Note: the PDK is modified. The flow below ran on IHP SG13G2 with a modified .lib file, in which the cells' delays, pin capacitances and power were randomly rescaled. The results are therefore not those of the original IHP SG13G2. The other PDK files (.lef, .gds, wire RC) are unchanged.

<file path="src/rtl/apb_spi_pkg.sv">
// Shared constants for the APB SPI register interface: register map,
// write masks, reset values, bit positions and state encodings.
package apb_spi_pkg;

   // Register map (3-bit APB address space, 6 and 7 unmapped)
   localparam logic [2:0] ADDR_CR1 = 3'd0;
   localparam logic [2:0] ADDR_CR2 = 3'd1;
   localparam logic [2:0] ADDR_BR  = 3'd2;
   localparam logic [2:0] ADDR_SR  = 3'd3;
   localparam logic [2:0] ADDR_FCR = 3'd4;
   localparam logic [2:0] ADDR_DR  = 3'd5;

   // Reset values and write masks
   localparam logic [7:0] CR1_RESET = 8'h04;
   localparam logic [7:0] CR2_RESET = 8'h00;
   localparam logic [7:0] BR_RESET  = 8'h00;
   localparam logic [7:0] CR2_MASK  = 8'h1B;
   localparam logic [7:0] BR_MASK   = 8'h77;

   // FIFO level width: holds 0..8 for the largest legal depth
   localparam int LEVEL_W = 4;

   // CR1 bit positions
   localparam int CR1_SPIE  = 7;
   localparam int CR1_SPE   = 6;
   localparam int CR1_SPTIE = 5;
   localparam int CR1_MSTR  = 4;
   localparam int CR1_CPOL  = 3;
   localparam int CR1_CPHA  = 2;
   localparam int CR1_SSOE  = 1;
   localparam int CR1_LSBFE = 0;

   // CR2 bit positions
   localparam int CR2_MODFEN  = 4;
   localparam int CR2_SPISWAI = 1;

   // SR bit positions
   localparam int SR_SPIF   = 7;
   localparam int SR_SPTEF  = 5;
   localparam int SR_MODF   = 4;
   localparam int SR_TXFULL = 3;
   localparam int SR_RXOVF  = 2;

   // FCR command bits
   localparam int FCR_FLUSH_TX = 0;
   localparam int FCR_FLUSH_RX = 1;
   localparam int FCR_CLR_OVF  = 2;

   typedef enum logic [1:0] {
      MODE_RUN  = 2'b00,
      MODE_WAIT = 2'b01,
      MODE_STOP = 2'b10
   } spi_mode_e;

   typedef enum logic [1:0] {
      APB_IDLE   = 2'b00,
      APB_SETUP  = 2'b01,
      APB_ACCESS = 2'b10
   } apb_state_e;

endpackage

</file>
<file path="src/rtl/spi_sync_fifo.sv">
// Single-clock FIFO with push/pop/flush. A pop on empty is ignored, a push
// on full is accepted only when a pop happens in the same cycle, and flush
// overrides both.
module spi_sync_fifo
   import apb_spi_pkg::*;
#(
   parameter int DATA_W     = 8,
   parameter int FIFO_DEPTH = 4
) (
   input  logic               clk,
   input  logic               rst_n,
   input  logic               push,
   input  logic               pop,
   input  logic               flush,
   input  logic [DATA_W-1:0]  wdata,
   output logic [DATA_W-1:0]  rdata,
   output logic               full,
   output logic               empty,
   output logic [LEVEL_W-1:0] level
);

   localparam int PTR_W = $clog2(FIFO_DEPTH);

   logic [DATA_W-1:0] mem [FIFO_DEPTH];
   logic [PTR_W-1:0]  wr_ptr;
   logic [PTR_W-1:0]  rd_ptr;
   logic              do_push;
   logic              do_pop;

   assign empty   = (level == '0);
   assign full    = (level == LEVEL_W'(FIFO_DEPTH));
   assign do_pop  = pop && !empty;
   assign do_push = push && (!full || do_pop);
   assign rdata   = mem[rd_ptr];

   // Storage write; contents need no reset since level gates visibility
   always_ff @(posedge clk) begin
      if (do_push && !flush) mem[wr_ptr] <= wdata;
   end

   // Pointers wrap naturally because the depth is a power of two
   always_ff @(posedge clk or negedge rst_n) begin
      if (!rst_n) begin
         wr_ptr <= '0;
         rd_ptr <= '0;
         level  <= '0;
      end else if (flush) begin
         wr_ptr <= '0;
         rd_ptr <= '0;
         level  <= '0;
      end else begin
         if (do_push) wr_ptr <= wr_ptr + PTR_W'(1);
         if (do_pop)  rd_ptr <= rd_ptr + PTR_W'(1);
         level <= level + LEVEL_W'(do_push) - LEVEL_W'(do_pop);
      end
   end

endmodule

</file>
<file path="src/rtl/apb_spi_fifo_regif.sv">
// APB register interface of an SPI controller with TX/RX FIFOs.
// Handshake: tx_data is offered while tx_valid=1 and leaves the FIFO on a
// cycle with tx_valid&tx_ready; rx_data is taken on every rx_valid cycle
// (no backpressure) unless the block is in stop mode.
module apb_spi_fifo_regif
   import apb_spi_pkg::*;
#(
   parameter int DATA_W     = 8,
   parameter int FIFO_DEPTH = 4
) (
   input  logic              PCLK,
   input  logic              PRESETn,
   input  logic [2:0]        PADDR,
   input  logic              PSEL,
   input  logic              PENABLE,
   input  logic              PWRITE,
   input  logic [DATA_W-1:0] PWDATA,
   output logic [DATA_W-1:0] PRDATA,
   output logic              PREADY,
   output logic              PSLVERR,
   output logic [DATA_W-1:0] tx_data,
   output logic              tx_valid,
   input  logic              tx_ready,
   input  logic [DATA_W-1:0] rx_data,
   input  logic              rx_valid,
   input  logic              ss,
   input  logic              tip,
   output logic              mstr,
   output logic              cpol,
   output logic              cpha,
   output logic              lsbfe,
   output logic              spe,
   output logic              spiswai,
   output logic [2:0]        sppr,
   output logic [2:0]        spr,
   output logic [1:0]        spi_mode,
   output logic              spi_interrupt_request
);

   apb_state_e         apb_state;
   spi_mode_e          mode;
   logic [7:0]         cr1, cr2, br;
   logic               rxovf;
   logic               tx_full, tx_empty, rx_full, rx_empty;
   logic [LEVEL_W-1:0] tx_level, rx_level;
   logic [DATA_W-1:0]  rx_head;
   logic               access, err, wr_ok, rd_ok, fcr_wr;
   logic               tx_push, tx_pop, rx_push, rx_pop;
   logic               flush_tx, flush_rx, clr_ovf, ovf_set;
   logic               spif, sptef, modf;
   logic [7:0]         sr;
   logic [DATA_W-1:0]  rdata;

   // The access phase is the enable cycle that follows a recognised setup
   assign access = (apb_state == APB_SETUP) && PSEL && PENABLE;
   assign PREADY = access;

   // APB phase tracker; reset mid-transfer drops back to IDLE
   always_ff @(posedge PCLK or negedge PRESETn) begin
      if (!PRESETn) apb_state <= APB_IDLE;
      else begin
         case (apb_state)
            APB_IDLE:   apb_state <= (PSEL && !PENABLE) ? APB_SETUP : APB_IDLE;
            APB_SETUP:  apb_state <= (PSEL && PENABLE) ? APB_ACCESS :
                                     (PSEL ? APB_SETUP : APB_IDLE);
            APB_ACCESS: apb_state <= PSEL ? APB_SETUP : APB_IDLE;
            default:    apb_state <= APB_IDLE;
         endcase
      end
   end

   // Slave error decode for the current access
   always_comb begin
      err = 1'b0;
      if (access) begin
         case (PADDR)
            ADDR_CR1, ADDR_CR2, ADDR_BR: err = PWRITE && tip;
            ADDR_SR:                     err = PWRITE;
            ADDR_FCR:                    err = 1'b0;
            ADDR_DR:                     err = PWRITE ? tx_full : rx_empty;
            default:                     err = 1'b1;
         endcase
      end
   end
   assign PSLVERR = err;

   assign wr_ok    = access && PWRITE && !err;
   assign rd_ok    = access && !PWRITE && !err;
   assign fcr_wr   = wr_ok && (PADDR == ADDR_FCR);
   assign flush_tx = fcr_wr && PWDATA[FCR_FLUSH_TX];
   assign flush_rx = fcr_wr && PWDATA[FCR_FLUSH_RX];
   assign clr_ovf  = fcr_wr && PWDATA[FCR_CLR_OVF];
   assign tx_push  = wr_ok && (PADDR == ADDR_DR);
   assign tx_valid = !tx_empty && (mode != MODE_STOP);
   assign tx_pop   = tx_valid && tx_ready;
   assign rx_push  = rx_valid && (mode != MODE_STOP);
   assign rx_pop   = rd_ok && (PADDR == ADDR_DR);
   // A word is lost only if the RX FIFO stays full through this cycle
   assign ovf_set  = rx_push && rx_full && !rx_pop && !flush_rx;

   spi_sync_fifo #(.DATA_W(DATA_W), .FIFO_DEPTH(FIFO_DEPTH)) u_tx_fifo (
      .clk(PCLK), .rst_n(PRESETn), .push(tx_push), .pop(tx_pop), .flush(flush_tx),
      .wdata(PWDATA), .rdata(tx_data), .full(tx_full), .empty(tx_empty), .level(tx_level)
   );

   spi_sync_fifo #(.DATA_W(DATA_W), .FIFO_DEPTH(FIFO_DEPTH)) u_rx_fifo (
      .clk(PCLK), .rst_n(PRESETn), .push(rx_push), .pop(rx_pop), .flush(flush_rx),
      .wdata(rx_data), .rdata(rx_head), .full(rx_full), .empty(rx_empty), .level(rx_level)
   );

   // Control registers and the sticky overflow flag (clear beats set)
   always_ff @(posedge PCLK or negedge PRESETn) begin
      if (!PRESETn) begin
         cr1   <= CR1_RESET;
         cr2   <= CR2_RESET;
         br    <= BR_RESET;
         rxovf <= 1'b0;
      end else begin
         if (wr_ok) begin
            case (PADDR)
               ADDR_CR1: cr1 <= PWDATA[7:0];
               ADDR_CR2: cr2 <= PWDATA[7:0] & CR2_MASK;
               ADDR_BR:  br  <= PWDATA[7:0] & BR_MASK;
               default:  ;
            endcase
         end
         if (clr_ovf)      rxovf <= 1'b0;
         else if (ovf_set) rxovf <= 1'b1;
      end
   end

   // Low-power mode sequencer; the unused encoding recovers to run
   always_ff @(posedge PCLK or negedge PRESETn) begin
      if (!PRESETn) mode <= MODE_RUN;
      else begin
         case (mode)
            MODE_RUN:  if (!spe) mode <= MODE_WAIT;
            MODE_WAIT: if (spe) mode <= MODE_RUN;
                       else if (spiswai) mode <= MODE_STOP;
            MODE_STOP: if (spe) mode <= MODE_RUN;
                       else if (!spiswai) mode <= MODE_WAIT;
            default:   mode <= MODE_RUN;
         endcase
      end
   end

   assign spif  = !rx_empty;
   assign sptef = tx_empty;
   assign modf  = !ss && cr1[CR1_MSTR] && cr2[CR2_MODFEN] && !cr1[CR1_SSOE];
   assign sr    = {spif, 1'b0, sptef, modf, tx_full, rxovf, 2'b00};

   // Read data mux; zero outside a successful read access
   always_comb begin
      rdata = '0;
      if (rd_ok) begin
         case (PADDR)
            ADDR_CR1: rdata = DATA_W'(cr1);
            ADDR_CR2: rdata = DATA_W'(cr2);
            ADDR_BR:  rdata = DATA_W'(br);
            ADDR_SR:  rdata = DATA_W'(sr);
            ADDR_FCR: rdata = DATA_W'({rx_level, tx_level});
            ADDR_DR:  rdata = rx_head;
            default:  rdata = '0;
         endcase
      end
   end
   assign PRDATA = rdata;

   assign mstr     = cr1[CR1_MSTR];
   assign cpol     = cr1[CR1_CPOL];
   assign cpha     = cr1[CR1_CPHA];
   assign lsbfe    = cr1[CR1_LSBFE];
   assign spe      = cr1[CR1_SPE];
   assign spiswai  = cr2[CR2_SPISWAI];
   assign sppr     = br[6:4];
   assign spr      = br[2:0];
   assign spi_mode = mode;

   assign spi_interrupt_request = (cr1[CR1_SPIE] && (spif || modf || rxovf)) ||
                                  (cr1[CR1_SPTIE] && sptef);

endmodule

</file>
<file path="config.mk">
export PLATFORM = ihp-sg13g2
export DESIGN_NAME = apb_spi_fifo_regif
export DESIGN_NICKNAME = d
export VERILOG_FILES = /design/src/rtl/apb_spi_pkg.sv /design/src/rtl/spi_sync_fifo.sv /design/src/rtl/apb_spi_fifo_regif.sv
export SDC_FILE = /design/constraint.sdc
export NUM_CORES = 1
export LEC_CHECK = 0
export BUFFER_PORTS_ARGS = -buffer_cell sg13g2_buf_2
export CAP_MARGIN = 10
export CORE_MARGIN = 18
export CORE_UTILIZATION = 45
export CTS_BUF_LIST = sg13g2_buf_16
export CTS_CLUSTER_DIAMETER = 40
export DETAILED_ROUTE_END_ITERATION = 10
export GPL_TIMING_DRIVEN = 1
export HOLD_SLACK_MARGIN = 0.1
export LIB_FILES = /design/modified/sg13g2_stdcell_typ_1p20V_25C.lib
export PLACE_DENSITY_LB_ADDON = 0.2
export SLEW_MARGIN = 20
export SYNTH_ARGS = -nofsm -noshare
export SYNTH_HDL_FRONTEND = slang
export SYNTH_HIERARCHICAL = 1
export SYNTH_SLANG_ARGS = --single-unit
</file>
<file path="constraint.sdc">
create_clock -name PCLK -period 1.15 [get_ports PCLK]
set_input_delay 0.1725 -clock PCLK [delete_from_list [all_inputs] [get_ports PCLK]]
set_output_delay 0.1725 -clock PCLK [all_outputs]
set_load 0.005 [all_outputs]
</file>
<file path="ihp-sg13g2_excerpts/config.mk">
# From ihp-sg13g2/config.mk (excerpt)
# The design's config.mk overrides what is set with ?=.
export DONT_USE_CELLS += \
sg13g2_lgcp_1 \
sg13g2_sighold \
sg13g2_slgcp_1 \
sg13g2_dfrbp_2
export CORE_MARGIN ?= 17.5
export PLACE_DENSITY ?= 0.65
export MIN_ROUTING_LAYER    ?= Metal2
export MAX_ROUTING_LAYER    ?= Metal5
</file>
<file path="ihp-sg13g2_excerpts/tech.lef">
# From ihp-sg13g2/lef/sg13g2_tech.lef (excerpt)
LAYER Metal1
  TYPE ROUTING ;
  DIRECTION HORIZONTAL ;
  PITCH 0.42 ;
  WIDTH 0.16 ;
END Metal1
LAYER Metal2
  TYPE ROUTING ;
  DIRECTION VERTICAL ;
  PITCH 0.48 ;
  WIDTH 0.20 ;
END Metal2
LAYER Metal3
  TYPE ROUTING ;
  DIRECTION HORIZONTAL ;
  PITCH 0.42 ;
  WIDTH 0.20 ;
END Metal3
LAYER Metal4
  TYPE ROUTING ;
  DIRECTION VERTICAL ;
  PITCH 0.48 ;
  WIDTH 0.20 ;
END Metal4
LAYER Metal5
  TYPE ROUTING ;
  DIRECTION HORIZONTAL ;
  PITCH 0.42 ;
  WIDTH 0.20 ;
END Metal5
# From ihp-sg13g2/lef/sg13g2_stdcell.lef (excerpt)
SITE CoreSite
  CLASS CORE ;
  SIZE 0.48 BY 3.78 ;
END CoreSite
</file>
<file path="ihp-sg13g2_excerpts/setRC.tcl">
# From ihp-sg13g2/setRC.tcl (excerpt)
# kohm/um and pF/um, for estimates until the routed wires are extracted.
set_layer_rc -layer Metal2 -resistance 2.53519E-03 -capacitance 1.69121E-04
set_layer_rc -layer Metal3 -resistance 1.54329E-03 -capacitance 1.82832E-04
set_layer_rc -layer Metal4 -resistance 6.31424E-04 -capacitance 1.66454E-04
set_layer_rc -layer Metal5 -resistance 6.84051E-04 -capacitance 8.57431E-05
set_wire_rc -signal -resistance 2.07259E-03 -capacitance 1.73072E-04
set_wire_rc -clock -resistance 2.48603E-03 -capacitance 1.44812E-04
</file>
<file path="ihp-sg13g2_excerpts/modified/cells.lib">
/* modified .lib (not the original values) */
/* Excerpt of the modified library that the flow read. It holds, for a selection of cell families,
   the type with the most instances after synthesis of run 1. It also covers part of the worst setup
   path after layout of run 1. Delay tables are given for some arcs of that path, cut to the rows
   and columns near its slews and loads. Of an arc's conditions, only those that set its delay on
   the path are kept. Further tables are examples, with their first few index points only.
   Everything else is left out. */
/* /design/modified/sg13g2_stdcell_typ_1p20V_25C.lib (modified) */
library (sg13g2_stdcell_typ_1p20V_25C) {
  delay_model : table_lookup;
  capacitive_load_unit (1,pf);
  leakage_power_unit : "1pW";
  time_unit : "1ns";
  voltage_unit : "1V";
  input_threshold_pct_fall : 50;
  input_threshold_pct_rise : 50;
  nom_voltage : 1.2;
  output_threshold_pct_fall : 50;
  output_threshold_pct_rise : 50;
  slew_lower_threshold_pct_fall : 20;
  slew_lower_threshold_pct_rise : 20;
  slew_upper_threshold_pct_fall : 80;
  slew_upper_threshold_pct_rise : 80;
  power_lut_template (POWER_7x7ds1) {
    variable_1 : input_transition_time;
    variable_2 : total_output_net_capacitance;
  }
  lu_table_template (TIMING_DELAY_7x7ds1) {
    variable_1 : input_net_transition;
    variable_2 : total_output_net_capacitance;
  }
  power_lut_template (passive_POWER_7x1ds1) {
    variable_1 : input_transition_time;
  }
  cell (sg13g2_a21oi_1) {
    area : 9.072;
    cell_leakage_power : 75.5548;
    pin (Y) {
      direction : "output";
      function : "!((A1*A2)+B1)";
    }
    pin (A1) {
      direction : "input";
      capacitance : 0.00268239;
    }
    pin (A2) {
      direction : "input";
      capacitance : 0.00271405;
    }
    pin (B1) {
      direction : "input";
      capacitance : 0.00256168;
    }
  }
  cell (sg13g2_a22oi_1) {
    area : 10.8486;
    pin (Y) {
      direction : "output";
      function : "!((A1*A2)+(B1*B2))";
      timing () {
        related_pin : "B1";
        timing_sense : negative_unate;
        timing_type : combinational;
        when : "(A1 * !A2)";
        cell_rise (TIMING_DELAY_7x7ds1) {
          index_1 ("0.0186, 0.0966");
          index_2 ("0.001, 0.0234");
          values ( \
            "0.0416189, 0.138178", \
            "0.0639433, 0.164416" \
          );
        }
      }
    }
    pin (A1) {
      direction : "input";
      capacitance : 0.00276221;
    }
    pin (A2) {
      direction : "input";
      capacitance : 0.00275516;
    }
    pin (B1) {
      direction : "input";
      capacitance : 0.0027037;
    }
    pin (B2) {
      direction : "input";
      capacitance : 0.0026837;
    }
  }
  cell (sg13g2_and2_1) {
    area : 9.072;
    cell_leakage_power : 127.977;
    pin (X) {
      direction : "output";
      function : "(A*B)";
      timing () {
        related_pin : "A";
        timing_sense : positive_unate;
        timing_type : combinational;
        cell_rise (TIMING_DELAY_7x7ds1) {
          index_1 ("0.0186, 0.0966");
          index_2 ("0.001, 0.0234, 0.039");
          values ( \
            "0.0470712, 0.0959082, 0.126937", \
            "0.0699259, 0.119454, 0.150429" \
          );
        }
      }
    }
    pin (A) {
      direction : "input";
      capacitance : 0.0021866;
    }
    pin (B) {
      direction : "input";
      capacitance : 0.00218106;
    }
  }
  cell (sg13g2_buf_1) {
    area : 7.2576;
    cell_leakage_power : 126.865;
    pin (X) {
      direction : "output";
      function : "A";
    }
    pin (A) {
      direction : "input";
      capacitance : 0.00219549;
    }
  }
  cell (sg13g2_buf_2) {
    area : 9.072;
    pin (X) {
      direction : "output";
      function : "A";
      timing () {
        related_pin : "A";
        timing_sense : positive_unate;
        timing_type : combinational;
        cell_fall (TIMING_DELAY_7x7ds1) {
          index_1 ("0.0186, 0.0966");
          index_2 ("0.001, 0.0468");
          values ( \
            "0.0518905, 0.104183", \
            "0.0827294, 0.136127" \
          );
        }
      }
    }
    pin (A) {
      direction : "input";
      capacitance : 0.00254068;
    }
  }
  cell (sg13g2_dfrbpq_1) {
    area : 48.9888;
    cell_leakage_power : 377.782;
    pin (Q) {
      direction : "output";
      function : "IQ";
    }
    pin (CLK) {
      direction : "input";
      capacitance : 0.00224344;
      internal_power () {
        rise_power (passive_POWER_7x1ds1) {
          index_1 ("0.0186, 0.0966, 0.174");
          values ( \
            "0.0128143, 0.0123662, 0.0123968" \
          );
        }
      }
    }
    pin (D) {
      direction : "input";
      capacitance : 0.00114989;
    }
    pin (RESET_B) {
      direction : "input";
      capacitance : 0.00412019;
    }
    ff (IQ,IQN) {
      clear : "RESET_B'";
      clocked_on : "CLK";
      next_state : "D";
    }
  }
  cell (sg13g2_dfrbpq_2) {
    area : 50.8032;
    pin (Q) {
      direction : "output";
      function : "IQ";
      timing () {
        related_pin : "CLK";
        timing_sense : non_unate;
        timing_type : rising_edge;
        cell_rise (TIMING_DELAY_7x7ds1) {
          index_1 ("0.0186, 0.0966");
          index_2 ("0.001, 0.0468");
          values ( \
            "0.130634, 0.186611", \
            "0.159922, 0.215892" \
          );
        }
      }
    }
    pin (CLK) {
      direction : "input";
      capacitance : 0.00225104;
    }
    pin (D) {
      direction : "input";
      capacitance : 0.00115286;
    }
    pin (RESET_B) {
      direction : "input";
      capacitance : 0.00415588;
    }
    ff (IQ,IQN) {
      clear : "RESET_B'";
      clocked_on : "CLK";
      next_state : "D";
    }
  }
  cell (sg13g2_inv_1) {
    area : 5.4432;
    cell_leakage_power : 68.0435;
    pin (Y) {
      direction : "output";
      function : "!(A)";
      timing () {
        related_pin : "A";
        timing_sense : negative_unate;
        timing_type : combinational;
        cell_rise (TIMING_DELAY_7x7ds1) {
          index_1 ("0.0186, 0.0966");
          index_2 ("0.001, 0.0234, 0.039");
          values ( \
            "0.0156292, 0.0645216, 0.0973841", \
            "0.0302734, 0.096808, 0.13098" \
          );
        }
      }
    }
    pin (A) {
      direction : "input";
      capacitance : 0.00229396;
    }
  }
  cell (sg13g2_mux2_1) {
    area : 18.144;
    cell_leakage_power : 283.29;
    pin (X) {
      direction : "output";
      function : "(!S*A0)+(S*A1)";
      internal_power () {
        related_pin : "S";
        rise_power (POWER_7x7ds1) {
          index_1 ("0.0186, 0.0966");
          index_2 ("0.001, 0.0234");
          values ( \
            "0.0105291, 0.0109705", \
            "0.0104231, 0.0108422" \
          );
        }
      }
    }
    pin (A0) {
      direction : "input";
      capacitance : 0.00255811;
    }
    pin (A1) {
      direction : "input";
      capacitance : 0.00265384;
    }
    pin (S) {
      direction : "input";
      capacitance : 0.00464629;
    }
  }
  cell (sg13g2_mux4_1) {
    area : 38.1024;
    pin (X) {
      direction : "output";
      function : "(A0*(!S0*!S1))+(A1*(S0*!S1))+(A2*(!S0*S1))+(A3*(S0*S1))";
      timing () {
        related_pin : "S0";
        timing_sense : negative_unate;
        timing_type : combinational;
        when : "(A2 * !A3 * S1)";
        cell_fall (TIMING_DELAY_7x7ds1) {
          index_1 ("0.0186, 0.0966");
          index_2 ("0.001, 0.0234, 0.039");
          values ( \
            "0.173403, 0.245443, 0.281244", \
            "0.208641, 0.280556, 0.316453" \
          );
        }
      }
    }
    pin (A0) {
      direction : "input";
      capacitance : 0.00255981;
    }
    pin (A1) {
      direction : "input";
      capacitance : 0.00253896;
    }
    pin (A2) {
      direction : "input";
      capacitance : 0.00255857;
    }
    pin (A3) {
      direction : "input";
      capacitance : 0.00261539;
    }
    pin (S0) {
      direction : "input";
      capacitance : 0.00758888;
    }
    pin (S1) {
      direction : "input";
      capacitance : 0.00461661;
    }
  }
  cell (sg13g2_nand3_1) {
    area : 9.072;
    cell_leakage_power : 93.2877;
    pin (Y) {
      direction : "output";
      function : "!(A*B*C)";
      timing () {
        related_pin : "A";
        timing_sense : negative_unate;
        timing_type : combinational;
        cell_rise (TIMING_DELAY_7x7ds1) {
          index_1 ("0.0186, 0.0966, 0.174");
          index_2 ("0.001, 0.0234, 0.039");
          values ( \
            "0.013834, 0.0482691, 0.071618", \
            "0.0266189, 0.0714787, 0.0955784", \
            "0.032963, 0.0899224, 0.116799" \
          );
        }
      }
    }
    pin (A) {
      direction : "input";
      capacitance : 0.00279338;
    }
    pin (B) {
      direction : "input";
      capacitance : 0.00291921;
    }
    pin (C) {
      direction : "input";
      capacitance : 0.00288979;
    }
  }
  cell (sg13g2_nor2b_1) {
    area : 9.072;
    cell_leakage_power : 147.192;
    pin (Y) {
      direction : "output";
      function : "!(A+!B_N)";
    }
    pin (A) {
      direction : "input";
      capacitance : 0.00254343;
    }
    pin (B_N) {
      direction : "input";
      capacitance : 0.00197136;
    }
  }
  cell (sg13g2_nor2b_2) {
    area : 12.7008;
    pin (Y) {
      direction : "output";
      function : "!(A+!B_N)";
      timing () {
        related_pin : "B_N";
        timing_sense : positive_unate;
        timing_type : combinational;
        cell_fall (TIMING_DELAY_7x7ds1) {
          index_1 ("0.0186, 0.0966");
          index_2 ("0.001, 0.0468");
          values ( \
            "0.0448317, 0.0830573", \
            "0.0683776, 0.107275" \
          );
        }
      }
    }
    pin (A) {
      direction : "input";
      capacitance : 0.00493434;
    }
    pin (B_N) {
      direction : "input";
      capacitance : 0.00233201;
    }
  }
  cell (sg13g2_o21ai_1) {
    area : 9.072;
    cell_leakage_power : 129.173;
    pin (Y) {
      direction : "output";
      function : "!((A1+A2)*B1)";
      timing () {
        related_pin : "A2";
        timing_sense : negative_unate;
        timing_type : combinational;
        cell_fall (TIMING_DELAY_7x7ds1) {
          index_1 ("0.0186, 0.0966");
          index_2 ("0.001, 0.0234");
          values ( \
            "0.0212341, 0.0721834", \
            "0.0337854, 0.0911201" \
          );
        }
      }
      internal_power () {
        related_pin : "B1";
        rise_power (POWER_7x7ds1) {
          index_1 ("0.0186, 0.0966, 0.174");
          index_2 ("0.001, 0.0234, 0.039");
          values ( \
            "0.00191602, 0.00249704, 0.00248842", \
            "0.0017425, 0.00223001, 0.0022741", \
            "0.00191025, 0.00206635, 0.00222062" \
          );
        }
      }
    }
    pin (A1) {
      direction : "input";
      capacitance : 0.00273096;
    }
    pin (A2) {
      direction : "input";
      capacitance : 0.00270589;
    }
    pin (B1) {
      direction : "input";
      capacitance : 0.0025998;
    }
  }
  cell (sg13g2_or2_1) {
    area : 9.072;
    cell_leakage_power : 99.9586;
    pin (X) {
      direction : "output";
      function : "(A+B)";
      timing () {
        related_pin : "A";
        timing_sense : positive_unate;
        timing_type : combinational;
        cell_rise (TIMING_DELAY_7x7ds1) {
          index_1 ("0.0186, 0.0966, 0.174");
          index_2 ("0.001, 0.0234");
          values ( \
            "0.0343837, 0.074628", \
            "0.0570535, 0.0976171", \
            "0.0716732, 0.112767" \
          );
        }
      }
    }
    pin (A) {
      direction : "input";
      capacitance : 0.00254281;
    }
    pin (B) {
      direction : "input";
      capacitance : 0.00236603;
    }
  }
  cell (sg13g2_tiehi) {
    area : 7.2576;
    cell_leakage_power : 41.2269;
    pin (L_HI) {
      direction : "output";
      function : "1";
    }
  }
  cell (sg13g2_xnor2_1) {
    area : 14.5152;
    cell_leakage_power : 223.982;
    pin (Y) {
      direction : "output";
      function : "!(A^B)";
      timing () {
        related_pin : "A";
        timing_sense : non_unate;
        timing_type : combinational;
        cell_rise (TIMING_DELAY_7x7ds1) {
          index_1 ("0.0186, 0.0966");
          index_2 ("0.001, 0.0234");
          values ( \
            "0.0484125, 0.165909", \
            "0.0729246, 0.194539" \
          );
        }
      }
    }
    pin (A) {
      direction : "input";
      capacitance : 0.00635262;
    }
    pin (B) {
      direction : "input";
      capacitance : 0.00574979;
    }
  }
}
</file>
The following results are with the modified .lib, not the original.
Word level (Yosys, flattened, before mapping)
Memories as Yosys holds them, arrays and structs flattened. Cells that the tools add are included. W data, S select, Z words.

Word-level logic and storage cells: 132. Output and inout port bits: 34. Memories kept: 2. Register bits after elaboration: 39. Input port bits: 28. Bits in writable memories: 64.

Memory list: u_rx_fifo.mem (depth 4, width 8, read ports 1, clocked after memory_dff 0, wr ports 1, line spi_sync_fifo.sv:24) `logic [DATA_W-1:0] mem [FIFO_DEPTH];`; u_tx_fifo.mem (depth 4, width 8, read ports 1, clocked after memory_dff 0, wr ports 1, line spi_sync_fifo.sv:24).

Reductions and logical operators: 64. Muxes and demuxes: 31. Add/subtract/negate cells: 8. Equality and inequality tests: 15.

Operators by type and width (number): $pmux W8 S6 (1); $logic_and A1 B1 Y1 (32); $mux W2 (14); $logic_not A1 Y1 (12); $pmux W2 S3 (2); $mux W1 (10); $reduce_bool A2 Y1 (5); $add A2 B1 Y2 const B (4); $add A4 B1 Y4 (2); $eq A4 B3 Y1 const B (2); $logic_not A4 Y1 (2); $mux W4 (2); $mux W8 (1); $sub A4 B1 Y4 (2); $eq A3 B2 Y1 const B (2); $eq A3 B3 Y1 const B (2); $ne A3 B3 Y1 const B (2); $reduce_and A2 Y1 (3); $logic_or A1 B1 Y1 (5); $eq A2 B1 Y1 const B (2); $eq A2 B2 Y1 const B (2); $logic_not A2 Y1 (2); $ne A2 B2 Y1 const B (2); $pmux W1 S4 (1); 4 further kinds (4).

Longest topological paths before layout
Gate-level depths: netlist of run 1.

Depth in word-level cells: 13. Gate-level depth with buffers: 11. Mapped depth without buffers: 8.

By module
Netlist of run 1, hierarchy kept.

Modules (own cells, without submodules): spi_sync_fifo (u_rx_fifo) (seq. area each 1959.6 um^2, cells an instance 150, area an instance 3556.2 um^2, times used 1); spi_sync_fifo (u_tx_fifo) (seq. area each 1959.6 um^2, cells an instance 142, area an instance 3485.4 um^2, times used 1); apb_spi_fifo_regif (seq. area each 1126.7 um^2, cells an instance 162, area an instance 2701.3 um^2, times used 1).

Worst setup path before layout of run 1
Ideal clock, no wire load.

Path type: register to register. Start point: reg u_rx_fifo.level[1]. End point: mem u_rx_fifo.mem[0][0]. Buffers on the path: 1. Data arrival time: 1.041 ns. Data required time: 1.056 ns. Cell stages (with the launch flop): 10. Period minus slack after synthesis: 1.135 ns. Library setup time: 0.094 ns. Path slack: 0.015 ns. Cells stage by stage: dfrbpq_1 > or4_2 > inv_1 > or2_1 > nor4_1 > buf_4 > nor2b_2 > and2_1 > nor4_2 > mux2_1.

Longest elaborated chain between the ends: 13. Elaborated cells between the ends (all ways): 20. Classes of those cells: eq/ne (1); mux (5); reduce/logical (14).

RTL lines: from (decl) (line spi_sync_fifo.sv:19) `output logic [LEVEL_W-1:0] level`; from (signal assigned) (line spi_sync_fifo.sv:54) `level <= level + LEVEL_W'(do_push) - LEVEL_W'(do_pop);`; $logic_not A4 Y1 (line spi_sync_fifo.sv:30) `assign empty = (level == '0);`; via rx_empty (line apb_spi_fifo_regif.sv:44) `logic tx_full, tx_empty, rx_full, rx_empty;`; $mux W1 (line apb_spi_fifo_regif.sv:80) `ADDR_DR: err = PWRITE ? tx_full : rx_empty;`; $pmux W1 S4 (line apb_spi_fifo_regif.sv:76) `case (PADDR)`; $mux W1 (line apb_spi_fifo_regif.sv:75) `if (access) begin`; $logic_not A1 Y1 (line apb_spi_fifo_regif.sv:88) `assign rd_ok = access && !PWRITE && !err;`; $logic_and A1 B1 Y1 (line apb_spi_fifo_regif.sv:88); $logic_and A1 B1 Y1 (line apb_spi_fifo_regif.sv:97) `assign rx_pop = rd_ok && (PADDR == ADDR_DR);`; via rx_pop (line apb_spi_fifo_regif.sv:48) `logic tx_push, tx_pop, rx_push, rx_pop;`; $logic_and A1 B1 Y1 (line spi_sync_fifo.sv:32) `assign do_pop = pop && !empty;`; $logic_or A1 B1 Y1 (line spi_sync_fifo.sv:33) `assign do_push = push && (!full || do_pop);`; $logic_and A1 B1 Y1 (line spi_sync_fifo.sv:33); $logic_and A1 B1 Y1 (line spi_sync_fifo.sv:38) `if (do_push && !flush) mem[wr_ptr] <= wdata;`; $mux W1 (line spi_sync_fifo.sv:38); $mux W1 (implied by the code) (line spi_sync_fifo.sv:38); to (decl) (line spi_sync_fifo.sv:24).

The timed path passes the listed nets, and every way through them passes these cells.

Worst setup path in the final report of run 1
Start point: reg u_rx_fifo.rd_ptr[0]. End point: out PRDATA[1].

Longest elaborated chain between the ends: 3.

RTL lines: from (decl) (line spi_sync_fifo.sv:26) `logic [PTR_W-1:0] rd_ptr;`; from (signal assigned) (line spi_sync_fifo.sv:53) `if (do_pop) rd_ptr <= rd_ptr + PTR_W'(1);`; $mem_v2 Z4 W8; via rx_head[1] (line apb_spi_fifo_regif.sv:46) `logic [DATA_W-1:0] rx_head;`; $pmux W8 S6 (line apb_spi_fifo_regif.sv:156) `case (PADDR)`; $mux W8 (line apb_spi_fifo_regif.sv:155) `if (rd_ok) begin`; to (decl) (line apb_spi_fifo_regif.sv:18) `output logic [DATA_W-1:0] PRDATA,`.

The timed path passes the listed nets, and every way through them passes these cells.

The excerpt's cells in the synthesized netlist of run 1
Instances and area: dfrbpq_1 (number 103, total area 5045.8 um^2); mux2_1 (number 96, total area 1741.8 um^2); o21ai_1 (number 19, total area 172.4 um^2); a21oi_1 (number 18, total area 163.3 um^2); nor2b_1 (number 18, total area 163.3 um^2); mux4_1 (number 16, total area 609.6 um^2); inv_1 (number 15, total area 81.6 um^2); nand3_1 (number 13, total area 117.9 um^2); a22oi_1 (number 12, total area 130.2 um^2); buf_1 (number 11, total area 79.8 um^2); and2_1 (number 10, total area 90.7 um^2); buf_2 (number 9, total area 81.6 um^2); or2_1 (number 8, total area 72.6 um^2); xnor2_1 (number 4, total area 58.1 um^2); tiehi (number 2, total area 14.5 um^2); nor2b_2 (number 1, total area 12.7 um^2); types not in the excerpt (21) (number 99, total area 1106.8 um^2); all cells (number 454, total area 9742.9 um^2).

Slew, load and delay along the final worst setup path of run 1
Loads are pin plus wire capacitance. Wire resistance can move a delay away from a plain table lookup.

Path type: register to output. Clock arrival at the launching flip-flop: 0.1725 ns.

Arc by arc: dfrbpq_2 (timing arc CLK->Q, edge in and out rise->rise, input wire delay 0.0000 ns, slew at the input 0.0212 ns, load capacitance 0.0235 pF, cell delay 0.1588 ns); buf_16 (timing arc A->X, edge in and out rise->rise, input wire delay 0.0004 ns, slew at the input 0.0464 ns, load capacitance 0.0839 pF, cell delay 0.0725 ns); mux4_1 (timing arc S0->X, edge in and out rise->fall, input wire delay 0.0014 ns, slew at the input 0.0294 ns, load capacitance 0.0111 pF, cell delay 0.2107 ns); mux2_1 (timing arc A1->X, edge in and out fall->fall, input wire delay 0.0002 ns, slew at the input 0.0553 ns, load capacitance 0.0063 pF, cell delay 0.1154 ns); a22oi_1 (timing arc B1->Y, edge in and out fall->rise, input wire delay 0.0001 ns, slew at the input 0.0389 ns, load capacitance 0.0040 pF, cell delay 0.0604 ns); o21ai_1 (timing arc A2->Y, edge in and out rise->fall, input wire delay 0.0000 ns, slew at the input 0.0549 ns, load capacitance 0.0046 pF, cell delay 0.0356 ns); nor2b_2 (timing arc B_N->Y, edge in and out fall->fall, input wire delay 0.0000 ns, slew at the input 0.0313 ns, load capacitance 0.0118 pF, cell delay 0.0577 ns); buf_2 (timing arc A->X, edge in and out fall->fall, input wire delay 0.0002 ns, slew at the input 0.0225 ns, load capacitance 0.0085 pF, cell delay 0.0619 ns).

Data arrival time: 0.9483 ns. Data required time: 0.9775 ns. Path slack: 0.0292 ns.

The following results are with the modified .lib, not the original.
==> results.yml, run 1 <==
setup_path:
  cp_slowest_cell: "mux4_1"
  path_max_fanout: 8
  cp-end-kind: "output pin"
  crit_arrival_ps: 950
  crit_family: "multiplexers"
  critPathBufInv: 2
  required_ps: 980
  path_class: "reg -> out"
  critPathMaxStageDelay_ps: 210
  path_cells: "buf_16, mux4_1, mux2_1, a22oi_1, o21ai_1, nor2b_2, buf_2"
  start_kind: "flip-flop"
pwr:
  pwr-share-seq: 0.581
  internal-power_uw: 10340
  power.total_uw: 12260
  power_density_nw_per_um2: 1019
  switching_power_uw: 1924
  pwr-share-clk: 0.263
  cellLeakagePower_uw: 0.5016
  combPwrFrac: 0.156
  ir_drop_v: 0.01305
  power.share.switching: 0.1569
clocking:
  numCtsBuffers: 17
  root_buffer: "buf_16"
  htreeDepth: 4
  cts_hold_buffers: 0
  clk_pin_slew_ps: 20
  clock_path_buffers: 2
  cts_tree: "done"
  clock_sinks: 103
  clock_latency_ps: 180
global_route:
  overflow: 0
  grt_pass1_wl_mm: 28.56
  first_global_vias: 4068
  grtUsageTotal: 0.07544
  grt_max_degree: 17
  antenna_found_initial: 0
flow_run:
  drv_cap: 0
placed_design:
  dp_hpwl_mm: 13.94
  port_buffers: 61
  placed_area_um2: 10900
  place.gp.congestion: 0.4891
cells_and_area:
  diodes: 0
  final_nets: 664
  final_core_util: 0.5704
  stdcell_area_um2: 12030
  syn2layout_area_growth_pct: 23.52
  fillers: 1103
  drive_gt1_frac: 0.1913
floorplanning:
  core_um2: 21100
  die_x_um: 183.1
  die_h_um: 183.1
  start_util: 0.4618
  tapCellCount: 0
  die_area_um2: 33540
  io_pins: 62
  num_rows: 38
sta:
  min_period_ps: 1121
  drv_fanout: 1
  fin_worst_skew_ps: 7.161
  finalHoldViolations: 0
  worst_pin_slew_ps: 215.4
  setup_viol: 0
  max_slew_margin: 0.9141
  maxClockFrequency_ghz: 0.8922
  drv_slew: 0
  fin_crit_sh: 0.9746
  rsz0062_at_grt: "true"
  timing.hold.ws_ps: 133.0
logic_synthesis:
  synth_cells: 454
  synth_compound_area_frac: 0.05433
  muxShareOfSynthArea: 0.2414
  ys_warn_count: 5
  synth_comb_area_leader: "multiplexers"
  synth_top_area_share: 0.5179
  synth-xor-area-share: 0.01192
  syn_area_per_cell_um2: 21.46
  synth_largest_area_cell: "dfrbpq_1"
  ys_seq_elements: 103
  synthFlopType: "dfrbpq_1"
  ys_seq_area_frac: 0.5179
  synthSimpleGateAreaFrac: 0.1348
  syn_area_um2: 9743
  synth_cell_types: 37
  synth_area_leaders: "dfrbpq_1 52%, mux2_1 18%, mux4_1 6.3%, o21ai_1 1.8%, a21oi_1 1.7%"
routing:
  drt_iter0_drc: 203
  ant_nets: 0
  wl_mm: 18.25
  metal3RoutedLength_mm: 7.844
  post_drt_wl_per_cell_um: 28.39
  num_vias: 3898
  drc_errors: 0
  route.metal4.wl_um: 333
  metal2_length_mm: 10.08
  first_pass_iters: 4
  routed.top_layer: "Metal4"
  drt-vias-per-instance: 6.062
worst_hold_path:
  hp-class: "in -> reg"
status:
  violations: "fanout limit"
  outcome: "finished with violations"
## metal layers
metal	vias to the layer above	track usage
Metal1	2028	-
Metal5	-	0
Metal4	0	0.002679
Metal3	53	0.1164
Metal2	1817	0.1915
## cell families after synthesis
kind of cell / after synthesis
and+or+nand+nor: 133
muxes: 112
xor gates and xnor gates: 8
DFF: 103
AOI/OAI and AO/OA: 54
buffers and inverters: 42
other: 2
## power groups by stage
stage	Clock, uW	Sequential [uW]	Combinational [uW]
6_report	3220	7120	1920
5_1_grt	3420	7180	2080
4_1_cts	3290	7120	1890
3_5_place_dp	0	7160	1790
3_3_place_gp	0	7130	1760
2_1_floorplan	0	7070	1360
## registers in the layout, summed over array words and instances (netlist names)
signal / count
u_rx_fifo/mem: 32
u_tx_fifo/wr_ptr: 2
u_rx_fifo/level: 4
cr2: 4
u_tx_fifo/rd_ptr: 2
spi_mode: 2
cr1: 8
u_tx_fifo/level: 4
br: 6
rxovf: 1
u_rx_fifo/rd_ptr: 2
u_tx_fifo/mem: 32
u_rx_fifo/wr_ptr: 2
apb_state: 2
## Yosys cell counts (2+ instances only)
cell	number
a21o_1	5
a21oi_1	18
a22oi_1	12
and2_1	10
buf_1	11
buf_2	9
buf_4	4
buf_8	3
dfrbpq_1	103
inv_1	15
mux2_1	96
mux4_1	16
nand2_1	13
nand2b_1	12
nand3_1	13
nand3b_1	10
nand4_1	6
nor2_1	18
nor2b_1	18
nor3_1	4
nor4_1	4
nor4_2	3
o21ai_1	19
or2_1	8
or3_1	2
or4_2	4
tiehi	2
xnor2_1	4
xor2_1	4
## layout make-up
| class | instances | area, um^2 | share of cell area |
|---|---|---|---|
| clock buffers | 17 | 771.1 | 0.06407 |
| inverters | 15 | 83.46 | 0.006935 |
| multi-input cells | 307 | 4376 | 0.3636 |
| repair buffers | 128 | 1239 | 0.1030 |
| clock inverters | 9 | 48.99 | 0.004071 |
| flip-flops and latches | 103 | 5051 | 0.4197 |
| tie cells | 64 | 464.5 | 0.03859 |
## layout by cell type (no fill, tap or decap), types with 16 or more instances in the layout
cell type	n
mux4_1	16
mux2_1	96
buf_16	18
tiehi	64
inv_1	23
nor2b_1	17
buf_1	48
o21ai_1	19
buf_2	67
nor2_1	18
dfrbpq_1	100
## stage by stage
step / setup TNS, ps / instances / worst slack [ps]
CTS: -6.090 / 637 / -6.090
finish: 0 / 643 / 29.17
global route: -253.1 / 643 / -35.77
global placement: -2191 / 602 / -73.50
detailed placement: -2383 / 602 / -83.33
floorplan: 0 / 516 / 15.17
## worst paths after layout
path / startpoint / cells past startpoint / endpoint / slack (ps)
max: u_rx_fifo/rd_ptr[0]$_DFFE_PN0P_ / 7 / PRDATA[1] / 30
min in group asynchronous: PRESETn / 1 / spi_mode[1]$_DFFE_PN0P_ / 170
max in group asynchronous: PRESETn / 3 / u_tx_fifo/level[2]$_DFF_PN0_ / 700
min: PSEL / 2 / apb_state[0]$_DFF_PN0_ / 130
max reg2reg: u_rx_fifo/level[2]$_DFF_PN0_ / 10 / u_rx_fifo/level[0]$_DFF_PN0_ / 100
min reg2reg: cr1[6]$_DFFE_PN0P_ / 1 / spi_mode[0]$_DFFE_PN0P_ / 230
## what timing repair did
action                     in CTS  in global routing
setup endpoints to repair      50                 69
pin swaps                       6                  7
setup buffers                   9                  6
gates resized for setup         7                 12
hold endpoints to repair        0                  0
(Power assumes the default switching activity.)
==> run 2: changes to the inputs <==
- CORE_UTILIZATION: 45 -> 58
- clock period: 1.15 -> 1.41 ns (I/O delays scaled with it)
The following results are with the modified .lib, not the original.
==> results.yml, run 2 (same netlist as run 1, synthesis figures left out) <==
worst_hold_path:
  min_from: "PSEL"
  min_path_cells: 2
  hold-path-endpoint: "apb_state[0]$_DFF_PN0_"
  hp-class: "in -> reg"
floorplanning:
  tapCellCount: 0
  core_um2: 16590
  die_area_um2: 27430
  start_util: 0.5871
  die_h_um: 165.6
  die_x_um: 165.6
  io_pins: 62
  num_rows: 34
clocking:
  root_buffer: "buf_16"
  clk_pin_slew_ps: 20
  clock_latency_ps: 180
  cts_setup_buffers: 0
  htreeDepth: 4
  clock_path_buffers: 2
  ctsResizeCount: 1
  cts_hold_buffers: 0
  clock_sinks: 103
  cts_tree: "done"
  numCtsBuffers: 17
cells_and_area:
  layout_common_cells: "102 x dfrbpq_1, 96 x mux2_1, 64 x tiehi"
  stdcell_area_um2: 11540
  diodes: 0
  top_regs: "u_rx_fifo/mem (32), u_tx_fifo/mem (32), cr1 (8)"
  multi_input_area_um2: 4311
  syn2layout_area_growth_pct: 18.40
  final_nets: 632
  layout_commonest_cell: "dfrbpq_1"
  fin_cells: 611
  drive_gt1_frac: 0.1538
  fillers: 725
  register_area_um2: 5048
global_route:
  grtUsageTotal: 0.08765
  grt_pass1_wl_mm: 27.55
  antenna_found_initial: 0
  first_global_vias: 4004
  grt_use_metal2: 0.2360
  grt_util_metal4: 0
  grtUsagemetal3: 0.1281
  grt_max_degree: 17
  grt.busiest_layer: "Metal2"
  overflow: 0
setup_path:
  path_cells: "buf_1, mux4_1, mux2_1, a22oi_1, a21oi_1, buf_2"
  path_max_fanout: 8
  start_kind: "flip-flop"
  path_class: "reg -> out"
  timing.rr.start: "u_tx_fifo/level[0]$_DFF_PN0_"
  r2r_slack_ps: 140
  cp-end-kind: "output pin"
  critPathMaxStageDelay_ps: 250
  cp_slowest_cell: "mux4_1"
  crit_arrival_ps: 1100
  reg2regPathDepth: 7
  required_ps: 1200
  reg2reg_to: "u_tx_fifo/mem[3][0]$_DFFE_PP_"
sta:
  fin_worst_skew_ps: 6.443
  fin_crit_sh: 0.9326
  finalHoldViolations: 0
  setup_viol: 0
  worst_pin_slew_ps: 368.5
  rsz0062_at_grt: "false"
  setup-tns-final_ps: 0
  max_slew_margin: 0.8530
  drv_fanout: 1
  maxClockFrequency_ghz: 0.7605
  drv_slew: 0
  min_period_ps: 1315
status:
  outcome: "finished with violations"
  violations: "fanout limit"
pwr:
  ir_drop_v: 0.009487
  cellLeakagePower_uw: 0.3201
  power_density_nw_per_um2: 850.7
placed_design:
  dp.cells: 585
  placed_area_um2: 10710
  dp_hpwl_mm: 13.13
  place.gp.congestion: 0.5157
  port_buffers: 61
routing:
  drt-vias-per-instance: 6.196
  drt_iter0_drc: 192
  ant_nets: 0
  metal3RoutedLength_mm: 7.201
  wl_mm: 17.15
  route.metal4.wl_um: 494
  first_pass_iters: 4
  drc_errors: 0
  metal2_length_mm: 9.457
  post_drt_wl_per_cell_um: 28.07
  num_vias: 3786
flow_run:
  drv_cap: 0
[run 2: changes by cell type in the layout (fill, tap and decap cells not counted), sizes merged]
cell / previous run / this run
buf: 145 / 113
[run 2: worst max path at each step]
stage | from | end | slack [ps] | cells past startpoint
floorplan | PADDR[0] | u_rx_fifo/mem[0][0]$_DFFE_PP_ | 260 | 9
global placement | PSEL | u_rx_fifo/mem[1][0]$_DFFE_PP_ | 120 | 9
detailed placement | PSEL | u_rx_fifo/mem[1][3]$_DFFE_PP_ | 120 | 9
CTS | u_rx_fifo/rd_ptr[0]$_DFFE_PN0P_ | PRDATA[4] | 60 | 6
global route | u_rx_fifo/rd_ptr[0]$_DFFE_PN0P_ | PRDATA[4] | 20 | 6
finish | u_rx_fifo/rd_ptr[0]$_DFFE_PN0P_ | PRDATA[4] | 100 | 6
[run 2: metrics by stage]
step | worst slack [ps] | util | hold WS (ps) | total power (uW)
floorplan | 260.9 | - | 199.1 | 6883
global placement | 117.7 | 0.6456 | 217.4 | 7157
detailed placement | 116.6 | 0.6456 | 215.8 | 7220
CTS | 63.23 | 0.6952 | 159.0 | 9861
global route | 15.28 | 0.6952 | 156.8 | 10150
finish | 95.09 | 0.6952 | 175.0 | 9813
[run 2: worst max-delay path, delay by kind of cell (launching register included)]
family                 cells  cell delay, ps
buffers and inverters      2             230
muxes                      2             360
DFF                        1             220
AOI/OAI and AO/OA          2             130
[run 2: metal layers]
metal	share of wire	vias up
Metal4	0.029	0
Metal1	-	1972
Metal5	0	-
Metal3	0.42	70
Metal2	0.55	1744
[run 2: final cells by class]
type,count,share of cell area
multi-input cells,307,0.3737
clock buffers,17,0.06684
repair buffers,96,0.07030
tie cells,64,0.04026
flip-flops and latches,103,0.4376
inverters,15,0.007078
clock inverters,9,0.004247
[run 2: where the power goes]
| group | internal (uW) | switching [uW] | total [uW] |
|---|---|---|---|
| logic | 884 | 468 | 1350 |
| clock network | 1830 | 787 | 2620 |
| registers | 5580 | 262 | 5840 |
| total | 8300 | 1520 | 9810 |
==> run 3: changes to the inputs <==
- CTS_CLUSTER_DIAMETER: 40 -> not set
- SYNTH_HIERARCHICAL: 1 -> not set
The following results are with the modified .lib, not the original.
==> results.yml, run 3 <==
status:
  outcome: "finished with violations"
  violations: "fanout limit"
pwr:
  power_density_nw_per_um2: 934.2
  cellLeakagePower_uw: 0.3289
  power.total_uw: 10560
  ir_drop_v: 0.008147
routing:
  metal3RoutedLength_mm: 7.551
  ant_nets: 0
  post_drt_wl_per_cell_um: 29.55
  num_vias: 3615
  metal2_length_mm: 9.151
  drc_errors: 0
  route.metal4.wl_um: 526
  drt-vias-per-instance: 6.179
  drt_iter0_drc: 186
  wl_mm: 17.29
  first_pass_iters: 4
sta:
  drv_slew: 0
  max_slew_margin: 0.8996
  worst_pin_slew_ps: 251.7
  maxClockFrequency_ghz: 0.8170
  fin_crit_sh: 0.8681
  setup_viol: 0
  finalHoldViolations: 0
  rsz0062_at_grt: "false"
  setup-tns-final_ps: 0
  min_period_ps: 1224
  fin_worst_skew_ps: 5.253
  drv_fanout: 1
floorplanning:
  io_pins: 62
  die_x_um: 165.5
  tapCellCount: 0
  core_um2: 16590
  die_h_um: 165.5
  die_area_um2: 27400
  num_rows: 34
  start_util: 0.5865
cells_and_area:
  layout_common_cells: "104 x mux2_1, 103 x dfrbpq_1, 65 x buf_2"
  layout_commonest_cell: "mux2_1"
  syn2layout_area_growth_pct: 16.11
  diodes: 0
  final_nets: 606
  top_regs: "u_rx_fifo.mem (32), u_tx_fifo.mem (32), cr1 (8)"
  drive_gt1_frac: 0.1521
global_route:
  antenna_found_initial: 0
  overflow: 0
  grt_max_degree: 17
  first_global_vias: 3859
  grt_pass1_wl_mm: 27.03
  grtUsageTotal: 0.08950
placed_design:
  place.gp.congestion: 0.4983
  dp_hpwl_mm: 13.26
  port_buffers: 61
logic_synthesis:
  synthFlopType: "dfrbpq_1"
  ys_seq_area_frac: 0.5185
  synth_cell_types: 38
  synth_commonest_cells: "104 x mux2_1, 103 x dfrbpq_1, 28 x nor2_1"
  synth_largest_area_cell: "dfrbpq_1"
  syn_area_per_cell_um2: 21.97
  ys_seq_elements: 103
  synth_area_leaders: "dfrbpq_1 52%, mux2_1 19%, mux4_1 6.3%, buf_4 2.2%, nor2_1 2.1%"
  ys_warn_count: 1
  yosysMostFrequentCell: "mux2_1"
  syn_area_um2: 9732
  synth_cells: 443
  synth_top_area_share: 0.5185
clocking:
  cts_tree: "done"
  ctsResizeCount: 0
  clock_sinks: 103
  clock_path_buffers: 2
  root_buffer: "buf_16"
  clk_pin_slew_ps: 20
  numCtsBuffers: 17
  cts_hold_buffers: 0
  htreeDepth: 4
  clock_latency_ps: 170
  cts_setup_buffers: 0
setup_path:
  required_ps: 1200
  start_kind: "flip-flop"
  cp-end-kind: "output pin"
  path_max_fanout: 8
  crit_arrival_ps: 1010
  path_class: "reg -> out"
worst_hold_path:
  hp-class: "in -> reg"
flow_run:
  drv_cap: 0
-- run 3: cell count changes after synthesis, moves of 6 or more --
cell / previous run / this run
o21ai_1: 19 / 9
mux2_1: 96 / 104
nor2_1: 18 / 28
nand3b_1: 10 / 4
nand2b_1: 12 / 4
nor2b_1: 18 / 8
buf_4: 4 / 15
-- run 3: kinds of logic after synthesis --
group                     after synthesis  synth area share
muxes                                 120            0.2565
and+or+nand+nor                       113            0.1083
DFF                                   103            0.5185
buffers and inverters                  58           0.06208
AOI/OAI and AO/OA                      40           0.04191
xor gates and xnor gates                8           0.01193
other                                   1         0.0007457
-- run 3: metrics by stage --
stage	hold WS (ps)	utilization	std cells	setup slack [ps]	cell area, um^2
final	153.5	0.6810	585	186.0	11300
after CTS	143.6	0.6810	585	172.6	11300
after global placement	186.0	0.6315	559	215.4	10480
after floorplan	179.6	-	506	433.5	10190
after detailed placement	189.0	0.6315	559	167.3	10480
after global routing	138.3	0.6810	585	115.9	11300
-- run 3: area by class of cell --
cell class	count	area, um^2
Timing Repair Buffer	95	807.4
Clock inverter	9	48.99
Clock buffer	17	771.1
Sequential cell	103	5046
Multi-Input combinational cell	281	4075
Fill cell	750	5294
Tie cell	64	464.5
Inverter	16	87.09
-- run 3: worst paths after layout --
kind	start	endpoint	slack [ps]	cells past startpoint
max	u_rx_fifo.rd_ptr[0]$_DFFE_PN0P_	PRDATA[2]	190	6
min	PSEL	apb_state[0]$_DFF_PN0_	150	2
max reg2reg	u_rx_fifo.level[1]$_DFF_PN0_	u_rx_fifo.mem[0][4]$_DFFE_PP_	330	6
min reg2reg	cr1[2]$_DFFE_PN1P_	cr1[2]$_DFFE_PN1P_	190	2
max in group asynchronous	PRESETn	u_tx_fifo.wr_ptr[0]$_DFFE_PN0P_	800	3
min in group asynchronous	PRESETn	cr1[1]$_DFFE_PN0P_	230	1
-- run 3: per-layer routing --
layer,global-route usage,up-vias,share of wire
Metal1,-,1883,-
Metal2,0.2231,1649,0.53
Metal3,0.1425,77,0.44
Metal4,0.001517,6,0.030
Metal5,0,-,0.0032
-- run 3: critical path, stage by stage (launching register included) --
cell and delay [ps]:
dfrbpq_1 290, buf_1 150, mux4_1 140, mux2_1 110, a21oi_1 60, nor2_1 30, buf_2 60
-- run 3: power breakdown --
part / internal [uW] / switching, uW
sequential: 5710 / 335
combinational: 1260 / 634
clock: 1830 / 783
total: 8800 / 1750
